**config.mk**
```make
export PLATFORM = ihp-sg13g2
export DESIGN_NAME = serial_addsub
export DESIGN_NICKNAME = d
export VERILOG_FILES = /design/src/rtl/serial_addsub_pkg.sv /design/src/rtl/serial_addsub_digit_adder.sv /design/src/rtl/serial_addsub.sv
export SDC_FILE = /design/constraint.sdc
export NUM_CORES = 1
export LEC_CHECK = 0
export ABC_AREA = 1
export BUFFER_PORTS_ARGS = -buffer_cell sg13g2_buf_1
export CORE_ASPECT_RATIO = 1.75
export CORE_MARGIN = 22
export CORE_UTILIZATION = 56
export CTS_CLUSTER_DIAMETER = 40
export DETAILED_ROUTE_END_ITERATION = 8
export HOLD_SLACK_MARGIN = 0.02
export MAX_ROUTING_LAYER = Metal4
export PLACE_DENSITY = 0.78
export SYNTH_ARGS = -nofsm -noshare
export SYNTH_HDL_FRONTEND = slang
export SYNTH_SLANG_ARGS = --single-unit
export TNS_END_PERCENT = 1
```
**constraint.sdc**
```tcl
create_clock -name clk -period 1.2 [get_ports clk]
set_clock_uncertainty 0.2 [all_clocks]
set_input_delay 0.12 -clock clk [delete_from_list [all_inputs] [get_ports clk]]
set_output_delay 0.12 -clock clk [all_outputs]
set_load 0.1 [all_outputs]
```
**src/rtl/serial_addsub_pkg.sv**
```systemverilog
// ============================================================================
// Module      : serial_addsub_pkg
// Description : Shared state encoding and operation mode constants.
// Revision    : 1.0 - initial release
// ============================================================================
`default_nettype none

package serial_addsub_pkg;

   typedef enum logic [1:0] {
      IDLE = 2'd0,
      RUN  = 2'd1,
      DONE = 2'd2
   } state_t;

   localparam logic MODE_ADD = 1'b0;
   localparam logic MODE_SUB = 1'b1;

endpackage

`default_nettype wire

```
**src/rtl/serial_addsub_digit_adder.sv**
```systemverilog
// ============================================================================
// Module      : digit_adder
// Description : Combinational DIGIT-bit ripple adder. It also exposes the
//               carry into the top bit so the caller can derive overflow.
// Revision    : 1.0 - initial release
// ============================================================================
`default_nettype none

module digit_adder #(
   parameter int DIGIT = 4
) (
   input  logic [DIGIT-1:0] a,
   input  logic [DIGIT-1:0] b,
   input  logic             cin,
   output logic [DIGIT-1:0] s,
   output logic             cout,
   output logic             c_msb
);

   logic [DIGIT:0] w_c;

   assign w_c[0] = cin;

   generate
      for (genvar i = 0; i < DIGIT; i++) begin : g_ripple
         assign s[i]     = a[i] ^ b[i] ^ w_c[i];
         assign w_c[i+1] = (a[i] & b[i]) | (w_c[i] & (a[i] ^ b[i]));
      end
   endgenerate

   assign cout  = w_c[DIGIT];
   assign c_msb = w_c[DIGIT-1];

endmodule

`default_nettype wire

```
**src/rtl/serial_addsub.sv**
```systemverilog
// ============================================================================
// Module      : serial_addsub
// Description : Digit-serial adder/subtractor, LSB digit first, with
//               valid/ready handshakes on the operand and result sides.
// Revision    : 1.0 - initial release
// ============================================================================
`default_nettype none

module serial_addsub
   import serial_addsub_pkg::*;
#(
   parameter int WIDTH = 16,
   parameter int DIGIT = 4
) (
   input  logic             clk,
   input  logic             rst_n,
   input  logic             in_valid,
   output logic             in_ready,
   input  logic [WIDTH-1:0] A,
   input  logic [WIDTH-1:0] B,
   input  logic             Cin,
   input  logic             Sub,
   output logic             out_valid,
   input  logic             out_ready,
   output logic [WIDTH-1:0] Sum,
   output logic             Cout,
   output logic             Ovf
);

   localparam int NDIG = WIDTH / DIGIT;
   localparam int CW   = (NDIG > 1) ? $clog2(NDIG) : 1;

   generate
      if ((DIGIT < 1) || ((WIDTH % DIGIT) != 0)) begin : g_param_check
         $error("serial_addsub: WIDTH must be a positive multiple of DIGIT");
      end
   endgenerate

   state_t           r_state;
   state_t           w_state_nxt;
   logic             w_accept;
   logic             w_last;

   logic [WIDTH-1:0] r_a;
   logic [WIDTH-1:0] r_b;
   logic [WIDTH-1:0] r_acc;
   logic             r_c;
   logic [CW-1:0]    r_cnt;

   logic [DIGIT-1:0] w_ds;
   logic             w_dcout;
   logic             w_dcmsb;
   logic [WIDTH-1:0] w_acc_nxt;

   digit_adder #(
      .DIGIT (DIGIT)
   ) u_digit_adder (
      .a     (r_a[DIGIT-1:0]),
      .b     (r_b[DIGIT-1:0]),
      .cin   (r_c),
      .s     (w_ds),
      .cout  (w_dcout),
      .c_msb (w_dcmsb)
   );

   // New digit enters at the top so the LSB digit ends up at bit 0 after NDIG shifts
   assign w_acc_nxt = (WIDTH'(w_ds) << (WIDTH - DIGIT)) | (r_acc >> DIGIT);

   always_ff @(posedge clk) begin
      if (!rst_n) begin
         r_state <= IDLE;
      end else begin
         r_state <= w_state_nxt;
      end
   end

   always_comb begin
      w_state_nxt = r_state;
      in_ready    = 1'b0;
      out_valid   = 1'b0;
      w_accept    = 1'b0;
      w_last      = 1'b0;
      case (r_state)
         IDLE: begin
            in_ready = 1'b1;
            if (in_valid) begin
               w_accept    = 1'b1;
               w_state_nxt = RUN;
            end
         end
         RUN: begin
            w_last = (r_cnt == CW'(NDIG - 1));
            if (w_last) begin
               w_state_nxt = DONE;
            end
         end
         DONE: begin
            out_valid = 1'b1;
            if (out_ready) begin
               w_state_nxt = IDLE;
            end
         end
         default: begin
            w_state_nxt = IDLE;
         end
      endcase
   end

   // Results are published only on the final digit, so Sum/Cout/Ovf never expose partial work
   always_ff @(posedge clk) begin
      if (!rst_n) begin
         r_a   <= '0;
         r_b   <= '0;
         r_acc <= '0;
         r_c   <= 1'b0;
         r_cnt <= '0;
         Sum   <= '0;
         Cout  <= 1'b0;
         Ovf   <= 1'b0;
      end else if (w_accept) begin
         r_a   <= A;
         r_b   <= (Sub == MODE_SUB) ? ~B : B;
         r_c   <= (Sub == MODE_SUB) ? ~Cin : Cin;
         r_cnt <= '0;
      end else if (r_state == RUN) begin
         r_a   <= r_a >> DIGIT;
         r_b   <= r_b >> DIGIT;
         r_c   <= w_dcout;
         r_acc <= w_acc_nxt;
         r_cnt <= r_cnt + CW'(1);
         if (w_last) begin
            Sum  <= w_acc_nxt;
            Cout <= w_dcout;
            Ovf  <= w_dcmsb ^ w_dcout;
         end
      end
   end

endmodule

`default_nettype wire

```
==> results of run 1 <==
## registers in the layout (all words and copies together), names as in the netlist
name     flops
r_acc       12
Sum         16
r_cnt        2
r_c          1
r_a         16
Cout         1
r_state      2
Ovf          1
r_b         16
## cell type report
type                            instances  area [sq um]
Clock inverter                         13         70.76
Tie cell                               67         486.3
Inverter                               15         96.16
Timing Repair Buffer                  153          1736
Clock buffer                           17         391.9
Fill cell                             379          1896
Sequential cell                        67          3291
Multi-Input combinational cell        218          2192
## metrics by stage
step	power [uW]	util	setup slack, ns
global route	5649	0.8134	-0.07820
floorplan	3533	-	-0.2436
global placement	3646	0.6827	-0.0005679
finish	5473	0.8134	-0.009898
CTS	5426	0.7939	-0.01609
detailed placement	3663	0.6827	-0.03941
## cell families (layout without fill, tap and decap cells)
group           Yosys count  in the layout  share of synthesized area
compound gates           93             93                     0.1693
xor+xnor                 20             20                    0.04963
buf+inv                  38            198                    0.06638
flops                    67             67                     0.5611
other cells               1             67                   0.001241
simple gates            105            105                     0.1523
## worst register-to-register path, stage by stage, from the launching register on
cell      delay, ns
dfrbpq_2       0.20
inv_2          0.03
nor2_2         0.11
buf_8          0.11
nor2_2         0.08
buf_8          0.10
a221oi_1       0.18
nor2_1         0.08
## routing by layer
| metal | vias up | track usage | wire length [um] |
|---|---|---|---|
| Metal5 | - | - | 0 |
| Metal4 | 0 | 0.007132 | 1129 |
| Metal3 | 134 | 0.09980 | 4375 |
| Metal2 | 1373 | 0.2737 | 8037 |
| Metal1 | 1543 | - | - |
## placed cells by master, fill, tap and decap left out, types with 18 or more instances in the layout
cell type / Yosys / final
a21oi_1: 33 / 32
a221oi_1: 22 / 22
buf_1: 12 / 69
buf_2: 3 / 32
buf_8: 7 / 26
dfrbpq_1: 67 / 62
dlygate4sd3_1: 0 / 38
inv_1: 10 / 22
nand2_1: 19 / 18
nor2_1: 52 / 51
o21ai_1: 27 / 27
tiehi: 1 / 67
## power groups by stage
stage / clock, uW / combinational, uW / sequential, uW
2_1_floorplan: 0 / 300 / 3230
3_3_place_gp: 0 / 394 / 3250
3_5_place_dp: 0 / 408 / 3260
4_1_cts: 1710 / 493 / 3220
5_1_grt: 1810 / 598 / 3240
6_report: 1690 / 549 / 3230
## repair_timing
item,4_1_cts,5_1_grt
pin swaps,0,9
hold buffers,39,0
resized for setup,6,25
endpoints found under the hold margin,67,0
setup buffers,0,10
endpoints found under the setup margin,10,58
## how the worst max path moves through the flow
| stage | from | end | slack [ns] | cells past startpoint |
|---|---|---|---|---|
| global placement | r_state[1]$_SDFFE_PN0P_ | r_a[2]$_SDFFE_PN0P_ | -0.0006 | 7 |
| global route | r_state[0]$_SDFFE_PN0P_ | r_b[3]$_SDFFE_PN0P_ | -0.08 | 7 |
| CTS | r_state[0]$_SDFFE_PN0P_ | r_b[2]$_SDFFE_PN0P_ | -0.02 | 7 |
| detailed placement | r_state[1]$_SDFFE_PN0P_ | r_a[2]$_SDFFE_PN0P_ | -0.04 | 7 |
| floorplan | r_state[1]$_SDFFE_PN0P_ | r_a[3]$_SDFFE_PN0P_ | -0.24 | 7 |
| finish | r_state[0]$_SDFFE_PN0P_ | r_b[3]$_SDFFE_PN0P_ | -0.01 | 7 |
==> results.md, run 1 <==
- Status: complete, but fails checks
- Final WL: between 10000 and 15000 um
- Worst Hold Class: in2reg
- Worst slew pin tran: between 0.2 and 0.25 ns
- Antenna violations before repair: 0
- Largest net degree at the start of global routing: 17
- DP HPWL: 9256 um
- Die Ht: roughly 180 um
- RSZ-0062 raised after global routing: true
- Count of final max-slew check failures: 0
- PD cells: between 600 and 700 mW/mm^2
- Max Freq: 0.8265 GHz
- N_taps: 0
- Synth cell count leaders: 67 x dfrbpq_1, 52 x nor2_1, 33 x a21oi_1, 27 x o21ai_1, 22 x a221oi_1
- Reg2reg end: r_b[3]$_SDFFE_PN0P_
- Hold_sp: Sub
- Final worst slack: -0.009898 ns
- CTS tree: done
- Yosys warns: 1
- Detailed Route Iter0 Violations: between 200 and 250
- WHS Path Cells: 5
- Worst path max stage delay: roughly 0.2 ns
- Relative slew slack: 0.9110
- Row count: 35
- Total Die Area: 0.02173 sq mm
- Clock Power Share: 0.309
- Total Nets Final: slightly below 600
- Mapped Cells: 324
- R2R depth: 7
- Min Tclk post-route: around 1.2 ns
- WHS Endpoint: r_b[0]$_SDFFE_PN0P_
- CP Data Arrival Time: 1.22 ns
- CTS Root Cell: buf_4
- Clock tree buffer depth: 2
- Fin crit share: 1.008
- Layout Area Growth over Synthesis: 41.28%
- Largest cells by area after synthesis: dfrbpq_1 56%, nor2_1 6.5%, a221oi_1 5.5%
- Die X: 121.3 um
- Largest area contributor in the netlist: dfrbpq_1
- Max VDD drop: ~7600 uV
- Placed instance count: between 400 and 500
- Final Hold Fails: 0
- Effective utilization at floorplan: 0.5757
- Post-Syn Area: 0.005850 sq mm
- Vias in the first global route: between 2000 and 3000
- I/O Buffers: 57
- Switching Fraction: 0.1836
- Crit path max fanout: 8
- Max-fanout violation count: 1
- Synth Register Bits: 67
- I/O Pins: 58
- Failing checks: fanout limit, setup timing
- Startpoint Class: flop
- Setup CP Type: reg2reg
- Post-Layout Cell Count: 550
- Top_reg_cell synth: dfrbpq_1
- Critical R2R Launch: r_state[0]$_SDFFE_PN0P_
- Comb pwr share: 0.100
- Post-synthesis area per instance: 18.05 sq um
- NetSw: about 1000 uW
- Antenna-violating nets left: 0
- GRT Util Overall: 0.1243
- Share of the synthesized area in the top cell type: 0.5611
- CP Capture Type: flop
- Final Setup Violations: 1
- Internal power: about 4500 uW
- Placed Area: between 0.006 and 0.007 sq mm
- RD Place Congestion: 0.6478
- CTS Buf Count: 17
- Core Area: just over 0.01 sq mm
- Routed WL per cell: 24.62 um
- H-tree depth: 4
- Worst skew pair latency: 0.34 ns
- Post-DR vias/cell: 5.545
- Top delay family on crit path: simple AND/OR/NAND/NOR gates
- Synth unique cells: 26
- Setup TNS: -0.009898 ns
- Max Cap Viol: 0
- CP Cell Sequence: inv_2 > nor2_2 > buf_8 > nor2_2 > buf_8 > a221oi_1 > nor2_1
- Clk sink count: 67
- Fraction of layout cells with a size suffix above 1: 0.1691
- Sequential cell area fraction in the yosys report: 0.5611
- Final Instance Area: a little over 0.008 sq mm
- Slowest stage cell, crit path: dfrbpq_2
- R2R Setup Slk: -0.01 ns
- Vias: between 3000 and 4000
- Critical Path RT: around 1.2 ns
- Most instantiated library cell after synthesis: dfrbpq_1
- Hold_ws: roughly 0.042 ns
- DRC viols: 0
- Diode count: 0
- Leak Pwr: 0.1876 uW
- Clk slew on worst S/H paths: approximately 0.03 ns
- First-pass DRT Iterations: 4
- Grt total ovfl: 0
- First-pass GRT wire length: slightly above 20000 um
- Flop pwr share: 0.590
- Worst Path Buf+Inv: 3
Note: power is estimated with default switching activity, not from simulation.
==> run 2: changes to the inputs <==
--- a/config.mk
+++ b/config.mk
@@ -7,14 +7,13 @@
 export LEC_CHECK = 0
 export ABC_AREA = 1
 export BUFFER_PORTS_ARGS = -buffer_cell sg13g2_buf_1
-export CORE_ASPECT_RATIO = 1.75
-export CORE_MARGIN = 22
-export CORE_UTILIZATION = 56
+export CORE_MARGIN = 20
+export CORE_UTILIZATION = 30
 export CTS_CLUSTER_DIAMETER = 40
 export DETAILED_ROUTE_END_ITERATION = 8
 export HOLD_SLACK_MARGIN = 0.02
 export MAX_ROUTING_LAYER = Metal4
-export PLACE_DENSITY = 0.78
+export PLACE_DENSITY = 0.45
 export SYNTH_ARGS = -nofsm -noshare
 export SYNTH_HDL_FRONTEND = slang
 export SYNTH_SLANG_ARGS = --single-unit
==> run 2 against run 1 <==
- the flow finishes with violations (fanout limit)
- setup slack gained 0.041 ns
- power grew 20%
- sequential cell count is the same
- routed wire length shrank 16%
- clock power grew 69%
- hold slack is essentially flat
- cell count shrank 0.91%
- non-clock buffer count shrank 5
- fmax grew 3.5%
==> results.md, run 2 (same netlist as run 1, synthesis figures left out) <==
- DP Worst Slack: -0.01865 ns
- I/O Pins: a little under 60
- Total Die Area: between 0.03 and 0.04 sq mm
- N_taps: 0
- Max VDD drop: ~6700 uV
- Clk sink count: 67
- Setup CP Type: reg2reg
- Setup TNS: 0 ns
- Post-Layout Cell Count: between 500 and 600
- Metal2 WL: roughly 6400 um
- Routed WL per cell: about 21 um
- Failing checks: fanout limit
- Clock tree buffer depth: 2
- Status: complete, but fails checks
- Diode count: 0
- I/O Buffers: 57
- Worst slew pin tran: around 0.22 ns
- Register area: between 0.003 and 0.004 sq mm
- Layout Area Growth over Synthesis: 46.40%
- Detailed Route Iter0 Violations: roughly 90
- Clk slew on worst S/H paths: approximately 0.030 ns
- Worst Path Buf+Inv: 4
- Slowest stage cell, crit path: dfrbpq_2
- Metal4 wire length: about 6 um
- Row count: 36
- Worst Hold Class: in2reg
- DP HPWL: between 8000 and 9000 um
- CTS tree: done
- CTS Buf Count: 17
- First-pass DRT Iterations: 4
- DR WL Metal3: between 4000 and 5000 um
- Placed instance count: ~470
- CP Data Arrival Time: between 1 and 1.5 ns
- Die Ht: 179.6 um
- Critical Path RT: approximately 1.2 ns
- CP Capture Type: flop
- Core Area: roughly 0.019 sq mm
- PD cells: 769.5 mW/mm^2
- Antenna-violating nets left: 0
- Final worst slack: just over 0.03 ns
- Fill cells: 1138
- Worst path max stage delay: 0.20 ns
- Final Setup Violations: 0
- Largest registers: Sum x16, r_a x16, r_b x16
- H-tree depth: 4
- Effective utilization at floorplan: 0.3088
- Crit path max fanout: 5
- Post-DR vias/cell: ~5
- Fraction of layout cells with a size suffix above 1: 0.1725
- Startpoint Class: flop
- Vias: approximately 2700
- RSZ-0062 raised after global routing: true
- First-pass GRT wire length: 17980 um
- GRT Util Overall: 0.06930
- Leak Pwr: 0.7074 uW
- Largest net degree at the start of global routing: 17
- Min Tclk post-route: 1.169 ns
- Multi-input gate area: approximately 0.0022 sq mm
- Vias in the first global route: 2928
- DRC viols: 0
- CTS Root Cell: buf_8
- Antenna violations before repair: 0
- Top delay family on crit path: buffers and inverters
- Most common cell after layout, fill and taps aside: tiehi
- Max Freq: 0.8553 GHz
- Count of final max-slew check failures: 0
- Grt total ovfl: 0
- Final Hold Fails: 0
- Most frequent cells in the layout: 67 x tiehi, 63 x dfrbpq_1, 63 x buf_1
- Fin crit share: 0.9744
- RD Place Congestion: between 0.6 and 0.7
- Final WL: around 11000 um
- Max-fanout violation count: 1
- Total Nets Final: 572
- Die X: 179.6 um
- CP Cell Sequence: inv_2 > nor2_2 > inv_2 > nor2_2 > buf_8 > buf_1 > o21ai_1 > a21oi_1
- Worst skew pair latency: around 0.29 ns
- Relative slew slack: 0.9116
- Max Cap Viol: 0
run 2: changes by cell type in the layout (fill, tap and decap cells not counted), sizes merged:
cell	delta
dlygate4sd2	-1
buf	-2
dlygate4sd3	-2
run 2: path summary, 6_finish.rpt:
| path | from | to | slack [ns] | cells past startpoint |
|---|---|---|---|---|
| setup / recovery | r_state[0]$_SDFFE_PN0P_ | Sum[14]$_SDFFE_PN0P_ | 0.03 | 8 |
| hold / removal | in_valid | r_b[5]$_SDFFE_PN0P_ | 0.04 | 6 |
| setup reg to reg | r_state[0]$_SDFFE_PN0P_ | Sum[14]$_SDFFE_PN0P_ | 0.03 | 8 |
| hold reg to reg | r_acc[6]$_SDFFE_PN0P_ | Sum[2]$_SDFFE_PN0P_ | 0.10 | 2 |
run 2: layout make-up:
type / instances / share of cell area
multi-input combinational: 218 / 0.2549
inverter: 15 / 0.01123
clock buffer: 17 / 0.08750
tie: 67 / 0.05678
timing repair buffer: 148 / 0.1972
clock inverter: 13 / 0.008263
sequential: 67 / 0.3841
run 2: repair_timing:
action / 4_1_cts / 5_1_grt
endpoints found under the setup margin: 22 / 56
hold buffers: 36 / 0
resized for setup: 7 / 22
pin swaps: 0 / 12
endpoints found under the hold margin: 45 / 0
setup buffers: 0 / 7
run 2: layer usage:
layer   share of wire  up-vias  track usage
Metal4        0.00053        0            0
Metal3           0.43        4      0.08088
Metal2           0.56     1120       0.1237
Metal5              0        -            -
Metal1              -     1537            -
run 2: stage by stage:
stage               hold slack (ns)  power [uW]    util  area (sq um)
floorplan                   0.04840        3533       -          6329
global placement            0.07916        3659  0.3672          6956
detailed placement          0.08764        3663  0.3672          6956
CTS                         0.03169        6628  0.4428          8388
global route                0.05946        6801  0.4521          8564
finish                      0.04208        6590  0.4521          8564
run 2: worst reg2reg max path: cells and delay by family (launching register included):
kind / cells / stage delay, ns
and+or+nand+nor: 2 / 0.23
buffers and inverters: 4 / 0.29
DFF: 1 / 0.20
AOI/OAI and AO/OA: 2 / 0.13
run 2: power by group:
| part | switching (uW) | total [uW] | internal, uW |
|---|---|---|---|
| registers | 48.4 | 3230 | 3180 |
| logic | 257 | 505 | 248 |
| clock network | 836 | 2860 | 2020 |
| total | 1140 | 6590 | 5450 |
